**src/rtl/iir_requant_stage_if.sv**
```systemverilog
// Handshake and status bundle for the biquad requantization stage.
// The producer/consumer side uses the master modport, the stage itself uses slave.
interface iir_requant_stage_if #(
   parameter int WIDTH = 32
);
   logic signed [2*WIDTH+4:0] sum_in;
   logic                      in_valid;
   logic                      in_ready;
   logic signed [WIDTH-1:0]   y_out;
   logic                      out_valid;
   logic                      out_ready;
   logic signed [WIDTH-1:0]   y_d1;
   logic signed [WIDTH-1:0]   y_d2;
   logic                      sat_flag;
   logic [15:0]               sat_count;
   logic                      sat_clr;

   modport master (
      output sum_in, in_valid, out_ready, sat_clr,
      input  in_ready, y_out, out_valid, y_d1, y_d2, sat_flag, sat_count
   );

   modport slave (
      input  sum_in, in_valid, out_ready, sat_clr,
      output in_ready, y_out, out_valid, y_d1, y_d2, sat_flag, sat_count
   );
endinterface

```
**src/rtl/iir_requant_stage.sv**
```systemverilog
// Requantization back end of a biquad: rounds the wide accumulator result
// down by FRAC bits, saturates to WIDTH bits, and keeps the y[n-1]/y[n-2]
// feedback taps plus saturation statistics. Two-stage valid/ready pipeline.
module iir_requant_stage #(
   parameter int WIDTH = 32,
   parameter int FRAC  = 30
) (
   input logic               clk,
   input logic               rst_n,
   iir_requant_stage_if.slave bus
);
   localparam int SW = 2*WIDTH + 5;
   localparam int RW = SW + 1;

   localparam logic signed [RW-1:0] HALF = RW'(1) << (FRAC-1);
   localparam logic signed [RW-1:0] MAXV = {{(RW-WIDTH+1){1'b0}}, {(WIDTH-1){1'b1}}};
   localparam logic signed [RW-1:0] MINV = {{(RW-WIDTH+1){1'b1}}, {(WIDTH-1){1'b0}}};

   logic                    s1_valid;
   logic signed [RW-1:0]    s1_r;
   logic signed [RW-1:0]    round_r;
   logic signed [WIDTH-1:0] clamp_y;
   logic                    clamp_sat;
   logic                    s2_sat;
   logic                    s1_load;
   logic                    s2_load;
   logic                    out_hs;

   assign s2_load      = s1_valid && (!bus.out_valid || bus.out_ready);
   assign bus.in_ready = !s1_valid || s2_load;
   assign s1_load      = bus.in_valid && bus.in_ready;
   assign out_hs       = bus.out_valid && bus.out_ready;

   // Round half toward +inf, one guard bit wide so the bias add cannot wrap
   always_comb begin
      round_r = '0;
      round_r = ($signed({bus.sum_in[SW-1], bus.sum_in}) + HALF) >>> FRAC;
   end

   // Clamp the rounded value into the WIDTH-bit signed range and note whether it moved
   always_comb begin
      clamp_y   = s1_r[WIDTH-1:0];
      clamp_sat = 1'b0;
      if (s1_r > MAXV) begin
         clamp_y   = {1'b0, {(WIDTH-1){1'b1}}};
         clamp_sat = 1'b1;
      end else if (s1_r < MINV) begin
         clamp_y   = {1'b1, {(WIDTH-1){1'b0}}};
         clamp_sat = 1'b1;
      end
   end

   // Stage 1 register: holds the rounded value until stage 2 can take it
   always_ff @(posedge clk or negedge rst_n) begin
      if (!rst_n) begin
         s1_valid <= 1'b0;
         s1_r     <= '0;
      end else if (s1_load) begin
         s1_valid <= 1'b1;
         s1_r     <= round_r;
      end else if (s2_load) begin
         s1_valid <= 1'b0;
      end
   end

   // Stage 2 register: saturated output, frozen while the consumer stalls
   always_ff @(posedge clk or negedge rst_n) begin
      if (!rst_n) begin
         bus.out_valid <= 1'b0;
         bus.y_out     <= '0;
         s2_sat        <= 1'b0;
      end else if (s2_load) begin
         bus.out_valid <= 1'b1;
         bus.y_out     <= clamp_y;
         s2_sat        <= clamp_sat;
      end else if (out_hs) begin
         bus.out_valid <= 1'b0;
      end
   end

   // Feedback taps advance only when the consumer actually takes a sample
   always_ff @(posedge clk or negedge rst_n) begin
      if (!rst_n) begin
         bus.y_d1 <= '0;
         bus.y_d2 <= '0;
      end else if (out_hs) begin
         bus.y_d1 <= bus.y_out;
         bus.y_d2 <= bus.y_d1;
      end
   end

   // Saturation statistics; a clear wins over a coincident saturated handshake
   always_ff @(posedge clk or negedge rst_n) begin
      if (!rst_n) begin
         bus.sat_flag  <= 1'b0;
         bus.sat_count <= '0;
      end else if (bus.sat_clr) begin
         bus.sat_flag  <= 1'b0;
         bus.sat_count <= '0;
      end else if (out_hs && s2_sat) begin
         bus.sat_flag <= 1'b1;
         if (bus.sat_count != 16'hFFFF) begin
            bus.sat_count <= bus.sat_count + 16'd1;
         end
      end
   end
endmodule

```
**src/flat_wrapper.sv**
```systemverilog
// flat-port wrapper written by rule: the top's interface ports become plain ports
module iir_requant_stage_flat 
#(
   parameter int WIDTH = 32,
   parameter int FRAC  = 30
)
  (clk, rst_n, bus_sum_in, bus_in_valid, bus_out_ready, bus_sat_clr, bus_in_ready, bus_y_out, bus_out_valid, bus_y_d1, bus_y_d2, bus_sat_flag, bus_sat_count);
  iir_requant_stage_if #(.WIDTH(WIDTH)) bus_i ();
  input logic clk;
  input logic rst_n;
  input wire logic [$bits(bus_i.sum_in)-1:0] bus_sum_in;
  input wire logic [$bits(bus_i.in_valid)-1:0] bus_in_valid;
  input wire logic [$bits(bus_i.out_ready)-1:0] bus_out_ready;
  input wire logic [$bits(bus_i.sat_clr)-1:0] bus_sat_clr;
  output wire logic [$bits(bus_i.in_ready)-1:0] bus_in_ready;
  output wire logic [$bits(bus_i.y_out)-1:0] bus_y_out;
  output wire logic [$bits(bus_i.out_valid)-1:0] bus_out_valid;
  output wire logic [$bits(bus_i.y_d1)-1:0] bus_y_d1;
  output wire logic [$bits(bus_i.y_d2)-1:0] bus_y_d2;
  output wire logic [$bits(bus_i.sat_flag)-1:0] bus_sat_flag;
  output wire logic [$bits(bus_i.sat_count)-1:0] bus_sat_count;
  assign bus_i.sum_in = bus_sum_in;
  assign bus_i.in_valid = bus_in_valid;
  assign bus_i.out_ready = bus_out_ready;
  assign bus_i.sat_clr = bus_sat_clr;
  assign bus_in_ready = bus_i.in_ready;
  assign bus_y_out = bus_i.y_out;
  assign bus_out_valid = bus_i.out_valid;
  assign bus_y_d1 = bus_i.y_d1;
  assign bus_y_d2 = bus_i.y_d2;
  assign bus_sat_flag = bus_i.sat_flag;
  assign bus_sat_count = bus_i.sat_count;
  iir_requant_stage #(.WIDTH(WIDTH), .FRAC(FRAC)) u_core (.clk(clk), .rst_n(rst_n), .bus(bus_i));
endmodule
```
**config.mk**
```make
export PLATFORM = ihp-sg13g2
export DESIGN_NAME = iir_requant_stage_flat
export DESIGN_NICKNAME = d
export VERILOG_FILES = /design/src/rtl/iir_requant_stage_if.sv /design/src/rtl/iir_requant_stage.sv /design/src/flat_wrapper.sv
export SDC_FILE = /design/constraint.sdc
export NUM_CORES = 1
export LEC_CHECK = 0
export ABC_AREA = 1
export BUFFER_PORTS_ARGS = -buffer_cell sg13g2_buf_4
export CORE_MARGIN = 20
export CORE_UTILIZATION = 53
export CTS_CLUSTER_DIAMETER = 100
export DETAILED_ROUTE_END_ITERATION = 8
export PLACE_DENSITY = 0.82
export SLEW_MARGIN = 20
export SYNTH_ARGS = -nofsm -noshare
export SYNTH_HDL_FRONTEND = slang
export SYNTH_SLANG_ARGS = --single-unit
```
**constraint.sdc**
```tcl
create_clock -name clk -period 2.8 [get_ports clk]
set_input_delay 0.42 -clock clk [delete_from_list [all_inputs] [get_ports clk]]
set_output_delay 0.42 -clock clk [all_outputs]
set_load 0.005 [all_outputs]
```
==> summary.txt, run 1 <==
Status
  – Status: complete, but fails checks
  – Failing checks: fanout limit

Critical path
  – CP Capture Type: flip-flop
  – CP arrival: roughly 2600 ps
  – Startpoint types: input pin
  – WP data required: a little over 3000 ps
  – Cell family with most CP delay: simple AND/OR/NAND/NOR gates
  – R2R Path End: u_core.bus.sat_count[5]$_DFFE_PN0P_
  – Cell chain of the critical path: buf_4 > nand3_1 > nor3_2 > nand4_1 > nor3_2 > nand4_1 > nor3_2 > nand4_1 > nor3_1 > nand4_1 > nand2_1 > nand2_1 > nor2b_1 > nor2b_1
  – CP dominant cell by count: nand4_1
  – CP Max Fanout: 5
  – Worst Reg-to-Reg Cells: 14
  – Slowest-stage cell, CP: nand4_1
  – WS Path Type: in -> reg
  – CP max stage delay: approximately 240 ps
  – RR Startpoint: u_core.bus.sat_count[0]$_DFFE_PN0P_
  – Worst path depth: 14
  – Reg2Reg Setup Slack: approximately 900 ps
  – Buf/Inv on CP: 1

Clock tree
  – CTS Buf Count: 49
  – Clk slew on worst S/H paths: roughly 30 ps
  – Max Root-Sink Buffers: 3
  – Clock latency on the worst-skew pair: between 300 and 400 ps
  – CTS root buf: buf_8
  – Post_cts resized: 0
  – Setup Buffers After CTS: 0
  – Htree depth: 5
  – CTS tree: done
  – Hold-fix buffers, CTS: 0
  – Clock sinks: ~160

Synthesis
  – Yosys warns: 1
  – Yosys cell types: 24
  – Post-Synthesis Cells: between 600 and 700
  – Synthesized Nets: about 770
  – Sequential cell area fraction in the yosys report: 0.621
  – Seq cells post-synth: ~160
  – Synth Cell Area: 0.0123 mm^2
  – Avg Inst Size Synth: about 18 um^2
  – Synth Flop Type: dfrbpq_1

STA
  – Final Hold Slack: slightly above 200 ps
  – Maximum clock frequency: ~0.43 GHz
  – Fin Setup TNS: 0 ps
  – RSZ-0062 raised after global routing: no
  – Fin crit share: 0.825
  – Setup-failing EPs final: 0
  – Final Hold Vio Count: 0
  – Relative slew slack: 0.902
  – Max-fanout violation count: 1
  – Worst Max-Slew Pin Slew: 247 ps
  – Fin. max-slew vios: 0
  – Fin Clk Skew: ~21 ps
  – Tmin final: ~2300 ps

Power and ir drop
  – Internal power: about 0.0063 W
  – Flop pwr share: 0.525
  – Pleak: 525 nW
  – Clock share of power: 0.313
  – Max rail drop VDD: 5.04 mV
  – Pwr Density: roughly 470 mW/mm^2
  – Net Sw Power: around 0.0015 W
  – Sw Share: 0.195
  – Power share of the combinational group: 0.163
  – Total design power: around 0.0078 W

GRT
  – Overflow after GRT: 0
  – Grt Metal2 use: 0.240
  – First-pass GRT wire length: between 30000 and 40000 um
  – Pin count of the biggest net entering global routing: 17
  – Grt Metal3 use: 0.140
  – Number of global-route vias before repair: between 5000 and 6000
  – Initial antenna violation count: 0
  – Overall Global Routing Usage: 0.0927
  – Busiest grt layer: Metal2
  – Metal4 Resource Use GR: 0.00267

Min path
  – Min-Delay Path Class: in -> reg
  – Hold path start: bus_sat_clr
  – Hold Crit Depth: 2
  – Hold path endpoint: u_core.bus.sat_flag$_DFFE_PN0P_

Placed design
  – DPL Wire Length: between 15000 and 20000 um
  – Port Buf Inserts: roughly 160
  – GPL Wtd Cong: about 0.54

Cells and area
  – Inserted Diodes: 0
  – Commonest non-fill, non-tap cells in the layout: 159 x buf_4, 156 x dfrbpq_1, 126 x o21ai_1
  – Share of layout cells above drive strength 1: 0.228
  – Most common cell after layout, fill and taps aside: buf_4
  – Area delta synth->final: 33.1%
  – Core Util, Final: 0.731
  – Final #Nets: ~1000

Die
  – Die area: ~0.037 mm^2
  – Die Span Y: a little under 200 um
  – Cell Rows: 39
  – Die width: ~190 um
  – Initial core utilization: 0.549
  – Placeable Area: roughly 0.022 mm^2
  – TAP cells: 0
  – Top-Level Pins: 189

Detailed routing
  – Total number of vias: approximately 5500
  – Initial drt markers: just under 300
  – Drt pass-1 iters: 4
  – DR WL/cell: about 27 um
  – Final WL: 25200 um
  – Via/cell ratio: roughly 6
  – Final ANT Viol Nets: 0
  – DRT Metal2 WL: around 14000 um
  – Metal4 routed WL: about 650 um
  – Drt drc: 0
  – Routed wl Metal3: 10800 um

Run
  – Maxcap violations: 0
-- power groups by stage --
stage                     combinational, W  sequential [W]  clock, W
after floorplan                   0.000427         0.00403         0
after global placement             0.00124         0.00408         0
after detailed placement           0.00127         0.00410         0
after CTS                          0.00129         0.00409   0.00245
after global routing               0.00139         0.00414   0.00256
final                              0.00127         0.00408   0.00243
-- Yosys cell counts (10+ instances only) --
library cell  count  area share
a21oi_1          20       0.015
inv_1            99       0.044
nand2b_1         21       0.015
nand3_1          28       0.021
buf_1            28       0.017
mux2_1           32       0.047
o21ai_1         126       0.093
nor3_1           17       0.013
dfrbpq_1        156        0.62
nor2_1           36       0.021
nand2_1          81       0.048
nor2b_1          10      0.0074
-- worst register-to-register path, delay by kind of cell, from the launching register on --
| kind | cells | stage delay [ps] |
|---|---|---|
| flops | 1 | 210 |
| simple gates | 11 | 1180 |
| compound gates | 1 | 150 |
| buf+inv | 2 | 220 |
-- layer usage --
layer	share of wire	vias up
Metal5	0	-
Metal4	0.026	0
Metal3	0.43	92
Metal2	0.54	2493
Metal1	-	2908
-- stage by stage --
stage          setup WS [ps]  area [um^2]  instances
2_1_floorplan            569        12300        693
3_3_place_gp             279        14900        887
3_5_place_dp             142        14900        887
4_1_cts                  525        16400        940
5_1_grt                  223        16400        940
6_report                 490        16400        940
-- worst max path at each step --
| stage | startpoint | endpoint | slack [ps] |
|---|---|---|---|
| finish | bus_sum_in[30] | u_core.s1_r[38]$_DFFE_PN0P_ | 490 |
| global route | bus_sum_in[30] | u_core.s1_r[38]$_DFFE_PN0P_ | 220 |
| CTS | bus_sum_in[30] | u_core.s1_r[38]$_DFFE_PN0P_ | 530 |
| detailed placement | bus_sum_in[30] | u_core.s1_r[38]$_DFFE_PN0P_ | 140 |
| global placement | bus_sum_in[30] | u_core.s1_r[38]$_DFFE_PN0P_ | 280 |
| floorplan | bus_sum_in[31] | u_core.s1_r[37]$_DFFE_PN0P_ | 570 |
-- area by class of cell --
cell class | instances | area [um^2]
Fill cell | 947 | 6040
Timing Repair Buffer | 223 | 2770
Inverter | 99 | 539
Clock buffer | 49 | 1500
Sequential cell | 156 | 7640
Multi-Input combinational cell | 409 | 3910
Clock inverter | 4 | 21.8
-- cells by family after synthesis --
logic type | share of synthesized area
xor+xnor | 0.00943
flops | 0.621
simple gates | 0.150
buf+inv | 0.0615
compound gates | 0.112
mux | 0.0472
-- state kept, by name (all words and copies together), names as in the netlist --
signal and count:
u_core.s1_valid 1, u_core.bus.y_d2 32, u_core.bus.y_out 32, u_core.s1_r 40
u_core.s2_sat 1, u_core.bus.y_d1 32, u_core.bus.out_valid 1, u_core.bus.sat_count 16
u_core.bus.sat_flag 1
Power figures use the tool's default switching activity.
==> inputs of run 2 (changes only) <==
==> constraint.sdc (replaced) <==
create_clock -name clk -period 2.33 [get_ports clk]
set_input_delay 0.3495 -clock clk [delete_from_list [all_inputs] [get_ports clk]]
set_output_delay 0.3495 -clock clk [all_outputs]
set_load 0.005 [all_outputs]
==> run 2 against run 1 <==
- the run still ends with fanout limit unresolved
- global-route usage barely moved
- combinational power rose by 20%
- largest cell class unchanged
- core utilization rose by 0.19 points
- cell count rose by 0.53%
- critical path type is now reg -> reg
- critical path depth rose by 2
- clock skew fell by 10 ps
==> summary.txt, run 2 (same netlist as run 1, synthesis figures left out) <==
Status
  – Status: complete, but fails checks (unchanged)
  – Failing checks: fanout limit (unchanged)

Clock tree
  – CTS root buf: buf_8 (unchanged)
  – CTS Buf Count: 49 (unchanged)
  – Max Root-Sink Buffers: 3 (unchanged)
  – Clock latency on the worst-skew pair: 370 ps (about the same)
  – Htree depth: 5 (unchanged)
  – Clock sinks: 156 (unchanged)
  – Hold-fix buffers, CTS: 0 (unchanged)
  – CTS tree: done (unchanged)
  – Clk slew on worst S/H paths: 30 ps (about the same)
  – Post_cts resized: 0 (unchanged)
  – Setup Buffers After CTS: 0 (unchanged)

Critical path
  – Slowest-stage cell, CP: dfrbpq_1 (was nand4_1)
  – CP arrival: 2190 ps (was 2550 ps)
  – WS Path Type: reg -> reg (was in -> reg)
  – CP dominant cell by count: nand2_1 (was nand4_1)
  – CP max stage delay: 210 ps (was 240 ps)
  – CP Capture Type: flip-flop (unchanged)
  – Buf/Inv on CP: 2 (was 1)
  – CP Max Fanout: 4 (was 5)
  – Cell family with most CP delay: simple AND/OR/NAND/NOR gates (unchanged)
  – Cell chain of the critical path: nand2_1 > nor2b_1 > nand2_1 > nor4_1 > nand3_1 > nor4_1 > inv_1 > nor2b_1 > a21oi_1 > nand2_1 > inv_1 > nand2_1 > nor2b_1 > and2_1 > nand2b_1 > and3_1 (was buf_4 > nand3_1 > nor3_2 > nand4_1 > nor3_2 > nand4_1 > nor3_2 > nand4_1 > nor3_1 > nand4_1 > nand2_1 > nand2_1 > nor2b_1 > nor2b_1)
  – WP data required: 2580 ps (was 3040 ps)
  – Startpoint types: flip-flop (was input pin)

Cells and area
  – Commonest non-fill, non-tap cells in the layout: 159 x buf_4, 156 x dfrbpq_1, 126 x o21ai_1 (unchanged)
  – Share of layout cells above drive strength 1: 0.230 (was 0.228)
  – Max FFs per register: 40 (unchanged)
  – Biggest register: u_core.s1_r (unchanged)
  – Inserted Diodes: 0 (unchanged)
  – Most common cell after layout, fill and taps aside: buf_4 (unchanged)
  – FILL cells: 928 (was 947)
  – Core Util, Final: 0.733 (was 0.731)
  – Area delta synth->final: 33.5% (was 33.1%)
  – Final #Nets: 1017 (was 1012)

STA
  – Fin Setup TNS: 0 ps (unchanged)
  – RSZ-0062 raised after global routing: no (unchanged)
  – Maximum clock frequency: between 0.5 and 0.6 GHz
  – Tmin final: ~1900 ps
  – Setup-failing EPs final: 0 (unchanged)
  – Fin crit share: 0.831
  – Fin Clk Skew: 10.8 ps (was 21.1 ps)
  – Relative slew slack: 0.895 (was 0.902)
  – Fin. max-slew vios: 0 (unchanged)
  – Worst Max-Slew Pin Slew: 264 ps (was 247 ps)
  – Max-fanout violation count: 1 (unchanged)
  – Final Hold Vio Count: 0 (unchanged)

Placed design
  – GPL Wtd Cong: 0.548 (was 0.544)
  – Port Buf Inserts: 159 (unchanged)
  – DPL Wire Length: 19900 um (was 19700 um)

Power and ir drop
  – Pwr Density: 568 mW/mm^2 (was 475 mW/mm^2)
  – Pleak: 525 nW (about the same)
  – Max rail drop VDD: 10.4 mV (was 5.04 mV)

Die
  – Die Span Y: 192 um (unchanged)
  – TAP cells: 0 (unchanged)
  – Top-Level Pins: 189 (unchanged)
  – Die area: 0.0370 mm^2 (unchanged)
  – Placeable Area: 0.0224 mm^2 (unchanged)
  – Cell Rows: 39 (unchanged)
  – Die width: 192 um (unchanged)
  – Initial core utilization: 0.549 (unchanged)

GRT
  – Number of global-route vias before repair: 5709 (was 5723)
  – Overflow after GRT: 0 (unchanged)
  – Initial antenna violation count: 0 (unchanged)
  – Pin count of the biggest net entering global routing: 17 (unchanged)
  – First-pass GRT wire length: 39200 um (was 39300 um)
  – Overall Global Routing Usage: 0.0923 (was 0.0927)

Detailed routing
  – Final WL: 25400 um (was 25200 um)
  – Final ANT Viol Nets: 0 (unchanged)
  – Drt drc: 0 (unchanged)
  – Via/cell ratio: 5.92 (was 5.84)
  – Drt pass-1 iters: 4 (unchanged)
  – DR WL/cell: 26.8 um (about the same)
  – Total number of vias: 5592 (was 5493)
  – Initial drt markers: 284 (was 294)

Min path
  – Min-Delay Path Class: in -> reg (unchanged)

Run
  – Maxcap violations: 0 (unchanged)
==> run 2: cell count changes in the layout (fill, tap and decap cells not counted) <==
cell | previous run | this run
buf_1 | 64 | 66
buf_2 | 0 | 3
==> run 2: final cells by class <==
class / instances / area, um^2 / area share
sequential: 156 / 7640 / 0.465
multi-input combinational: 409 / 3910 / 0.238
timing repair buffer: 228 / 2810 / 0.171
clock buffer: 49 / 1500 / 0.0915
inverter: 99 / 539 / 0.0328
clock inverter: 4 / 21.8 / 0.00132
==> run 2: through the flow <==
step / instances / worst slack [ps] / cell area (um^2) / hold slack [ps] / power [W]
after floorplan: 693 / 169 / 12300 / 269 / 0.00536
after global placement: 892 / 112 / 14900 / 285 / 0.00640
after detailed placement: 892 / 64.4 / 14900 / 284 / 0.00647
after CTS: 945 / 434 / 16400 / 95.3 / 0.00941
after global routing: 945 / 165 / 16400 / 92.4 / 0.00969
final: 945 / 395 / 16400 / 123 / 0.00934
==> run 2: routing by layer <==
layer / up-vias / GRT usage / routed length (um)
Metal1: 2912 / - / -
Metal2: 2571 / 0.236 / 13700
Metal3: 109 / 0.142 / 11000
Metal4: 0 / 0.00243 / 708
Metal5: - / 0 / 0
==> run 2: path summary, 6_finish.rpt <==
path	startpoint	end	slack, ps	cells past startpoint
max	u_core.bus.sat_count[0]$_DFFE_PN0P_	u_core.bus.sat_count[12]$_DFFE_PN0P_	390	16
min	bus_sat_clr	u_core.bus.sat_flag$_DFFE_PN0P_	120	2
max reg2reg	u_core.bus.sat_count[0]$_DFFE_PN0P_	u_core.bus.sat_count[12]$_DFFE_PN0P_	390	16
min reg2reg	u_core.s1_r[0]$_DFFE_PN0P_	u_core.s1_r[0]$_DFFE_PN0P_	290	2
max in group asynchronous	rst_n	u_core.bus.y_d2[6]$_DFFE_PN0P_	1350	4
min in group asynchronous	rst_n	u_core.s1_r[26]$_DFFE_PN0P_	220	1
==> run 2: report_power, final <==
part | switching [W] | total [W] | internal, W
registers | 0.000309 | 0.00491 | 0.00460
clock network | 0.000865 | 0.00290 | 0.00204
logic | 0.000637 | 0.00153 | 0.000893
==> inputs of run 3 (changes only) <==
==> constraint.sdc (replaced) <==
create_clock -name clk -period 2 [get_ports clk]
set_input_delay 0.3 -clock clk [delete_from_list [all_inputs] [get_ports clk]]
set_output_delay 0.3 -clock clk [all_outputs]
set_load 0.005 [all_outputs]
==> run 3 against run 2 <==
- first-iteration DRC count decreased by 19%
- sequential power rose by 16%
- core utilization grew 0.85 points
- highest routed layer unchanged
- die area is the same
- design area increased by 1.2%
- cell count increased by 2.2%
- register-to-register slack worse by 280 ps
- the run still ends with fanout limit unresolved
- hold slack got worse by 28 ps
- clock skew is 2.4 ps lower
- fmax rose by 2.9%
- non-clock buffer count rose by 21
- via count increased by 1.4%
==> summary.txt, run 3 (same netlist as run 1, synthesis figures left out) <==
Die
  – Die area: 0.0370 mm^2 (unchanged)
  – Die Span Y: 192 um (unchanged)
  – Placeable Area: 0.0224 mm^2 (unchanged)
  – Cell Rows: 39 (unchanged)
  – Top-Level Pins: 189 (unchanged)
  – TAP cells: 0 (unchanged)
  – Initial core utilization: 0.549 (unchanged)
  – Die width: 192 um (unchanged)

Detailed routing
  – Final ANT Viol Nets: 0 (unchanged)
  – Metal4 routed WL: 590 um (was 708 um)
  – DRT Metal2 WL: 14500 um (was 13700 um)
  – Routed wl Metal3: 11100 um (was 11000 um)
  – Via/cell ratio: 5.87 (was 5.92)
  – Drt pass-1 iters: 4 (unchanged)
  – Final WL: 26200 um (was 25400 um)
  – Drt drc: 0 (unchanged)
  – Total number of vias: 5672 (was 5592)
  – DR WL/cell: 27.1 um (was 26.8 um)
  – Initial drt markers: 231 (was 284)

Cells and area
  – Max FFs per register: 40 (unchanged)
  – Core Util, Final: 0.741 (was 0.733)
  – Inserted Diodes: 0 (unchanged)
  – Post-Layout Cell Count: 966 (was 945)
  – Final instance area: 0.0166 mm^2 (was 0.0164 mm^2)
  – Area delta synth->final: 35.0% (was 33.5%)
  – Biggest register: u_core.s1_r (unchanged)
  – Most common cell after layout, fill and taps aside: buf_4 (unchanged)
  – Final #Nets: 1038 (was 1017)
  – Commonest non-fill, non-tap cells in the layout: 159 x buf_4, 156 x dfrbpq_1, 126 x o21ai_1 (unchanged)
  – Share of layout cells above drive strength 1: 0.233 (was 0.230)

STA
  – Final Hold Slack: 95.2 ps (was 123 ps)
  – Maximum clock frequency: 0.531 GHz (was 0.517 GHz)
  – Fin crit share: 0.941 (was 0.831)
  – Tmin final: 1880 ps (was 1940 ps)
  – Relative slew slack: 0.904 (was 0.895)
  – Final Hold Vio Count: 0 (unchanged)
  – Worst Max-Slew Pin Slew: 241 ps (was 264 ps)
  – Fin. max-slew vios: 0 (unchanged)
  – Setup-failing EPs final: 0 (unchanged)
  – Fin Clk Skew: 8.40 ps (was 10.8 ps)
  – Max-fanout violation count: 1 (unchanged)

Power and ir drop
  – Pleak: 520 nW (was 525 nW)
  – Total design power: 0.0109 W (was 0.00934 W)
  – Max rail drop VDD: 7.20 mV (was 10.4 mV)
  – Pwr Density: 656 mW/mm^2 (was 568 mW/mm^2)

Critical path
  – WS Path Type: reg -> reg (unchanged)
  – Startpoint types: flip-flop (unchanged)
  – CP max stage delay: 220 ps (was 210 ps)
  – R2R Path End: u_core.bus.sat_count[6]$_DFFE_PN0P_ (was u_core.bus.sat_count[12]$_DFFE_PN0P_)
  – WP data required: 2240 ps (was 2580 ps)
  – Worst setup path start: u_core.bus.sat_count[0]$_DFFE_PN0P_ (unchanged)
  – Cell chain of the critical path: nand2_1 > nor2b_1 > nand2_2 > nor4_2 > nand3_1 > nor4_2 > inv_1 > nor2b_1 > a21oi_2 > inv_1 > nor2_1 > nand2_1 > nor2b_1 > o21ai_1 > nor2b_1 (was nand2_1 > nor2b_1 > nand2_1 > nor4_1 > nand3_1 > nor4_1 > inv_1 > nor2b_1 > a21oi_1 > nand2_1 > inv_1 > nand2_1 > nor2b_1 > and2_1 > nand2b_1 > and3_1)
  – Slowest-stage cell, CP: dfrbpq_1 (unchanged)
  – Crit path capture: u_core.bus.sat_count[6]$_DFFE_PN0P_ (was u_core.bus.sat_count[12]$_DFFE_PN0P_)
  – CP Max Fanout: 5 (was 4)
  – CP Capture Type: flip-flop (unchanged)
  – CP dominant cell by count: nor2b_1 (was nand2_1)
  – RR Startpoint: u_core.bus.sat_count[0]$_DFFE_PN0P_ (unchanged)
  – Worst Reg-to-Reg Cells: 15 (was 16)
  – Reg2Reg Setup Slack: 120 ps (was 390 ps)
  – CP arrival: 2120 ps (was 2190 ps)

Min path
  – Hold Crit Depth: 2 (unchanged)
  – Min-Delay Path Class: in -> reg (unchanged)

Clock tree
  – Setup Buffers After CTS: 0 (unchanged)
  – CTS Buf Count: 49 (unchanged)
  – Hold-fix buffers, CTS: 0 (unchanged)
  – Max Root-Sink Buffers: 3 (unchanged)
  – Clock sinks: 156 (unchanged)
  – CTS root buf: buf_8 (unchanged)
  – Htree depth: 5 (unchanged)
  – CTS tree: done (unchanged)
  – Post_cts resized: 0 (unchanged)
  – Clk slew on worst S/H paths: 30 ps (about the same)
  – Clock latency on the worst-skew pair: 360 ps (was 370 ps)

GRT
  – Busiest grt layer: Metal2 (unchanged)
  – Overflow after GRT: 0 (unchanged)
  – Grt Metal3 use: 0.144 (was 0.142)
  – Overall Global Routing Usage: 0.0951 (was 0.0923)
  – Grt Metal2 use: 0.247 (was 0.236)
  – First-pass GRT wire length: 40300 um (was 39200 um)
  – Number of global-route vias before repair: 5821 (was 5709)
  – Initial antenna violation count: 0 (unchanged)
  – Metal4 Resource Use GR: 0.00109 (was 0.00243)
  – Pin count of the biggest net entering global routing: 17 (unchanged)

Placed design
  – GPL Wtd Cong: 0.544 (was 0.548)
  – Dpl cells: 913 (was 892)
  – Placement Cell Area: 0.0151 mm^2 (was 0.0149 mm^2)
  – Port Buf Inserts: 159 (unchanged)
  – DPL Wire Length: 20000 um (was 19900 um)

Status
  – Status: complete, but fails checks (unchanged)
  – Failing checks: fanout limit (unchanged)

Run
  – Maxcap violations: 0 (unchanged)
[run 3: changes by cell type in the layout (fill, tap and decap cells not counted)]
cell / before / now
a21oi_1: 20 / 19
nor4_2: 0 / 2
nand2_2: 0 / 1
buf_1: 66 / 83
buf_2: 3 / 7
nor4_1: 7 / 5
nand2_1: 81 / 80
a21oi_2: 0 / 1
[run 3: where the power goes]
part	total (W)	internal [W]	switching [W]
sequential	0.00572	0.00536	0.000362
combinational	0.00180	0.00105	0.000748
clock	0.00340	0.00237	0.00102
total	0.0109	0.00878	0.00214
[run 3: area by class of cell]
type | count | area (um^2)
inverters | 99 | 539
flip-flops and latches | 156 | 7640
fillers | 896 | 5810
repair buffers | 249 | 2970
clock buffers | 49 | 1500
clock inverters | 4 | 21.8
multi-input cells | 409 | 3940
[run 3: worst max-delay path, delay by kind of cell, from the launching register on]
kind            cells  cell delay [ps]
buf+inv             2              190
compound gates      2              240
simple gates       11             1090
flops               1              220
[run 3: worst min-delay path by stage]
| stage | from | endpoint | slack, ps |
|---|---|---|---|
| after floorplan | u_core.s1_r[19]$_DFFE_PN0P_ | u_core.s1_r[19]$_DFFE_PN0P_ | 270 |
| after global placement | u_core.s1_r[0]$_DFFE_PN0P_ | u_core.s1_r[0]$_DFFE_PN0P_ | 280 |
| after detailed placement | u_core.s1_r[0]$_DFFE_PN0P_ | u_core.s1_r[0]$_DFFE_PN0P_ | 290 |
| after CTS | bus_sat_clr | u_core.bus.sat_count[2]$_DFFE_PN0P_ | 70 |
| after global routing | bus_sat_clr | u_core.bus.sat_count[0]$_DFFE_PN0P_ | 70 |
| final | bus_sat_clr | u_core.bus.sat_count[2]$_DFFE_PN0P_ | 100 |
[run 3: routing by layer]
metal / part of all wire / vias up
Metal1: - / 2956
Metal2: 0.55 / 2608
Metal3: 0.42 / 108
Metal4: 0.023 / 0
Metal5: 0 / -
[run 3: stage by stage]
step,setup TNS [ps],setup WS [ps]
2_1_floorplan,-456,-111
3_3_place_gp,-82.3,-50.4
3_5_place_dp,-288,-104
4_1_cts,0,21.7
5_1_grt,-40.3,-21.3
6_report,0,118
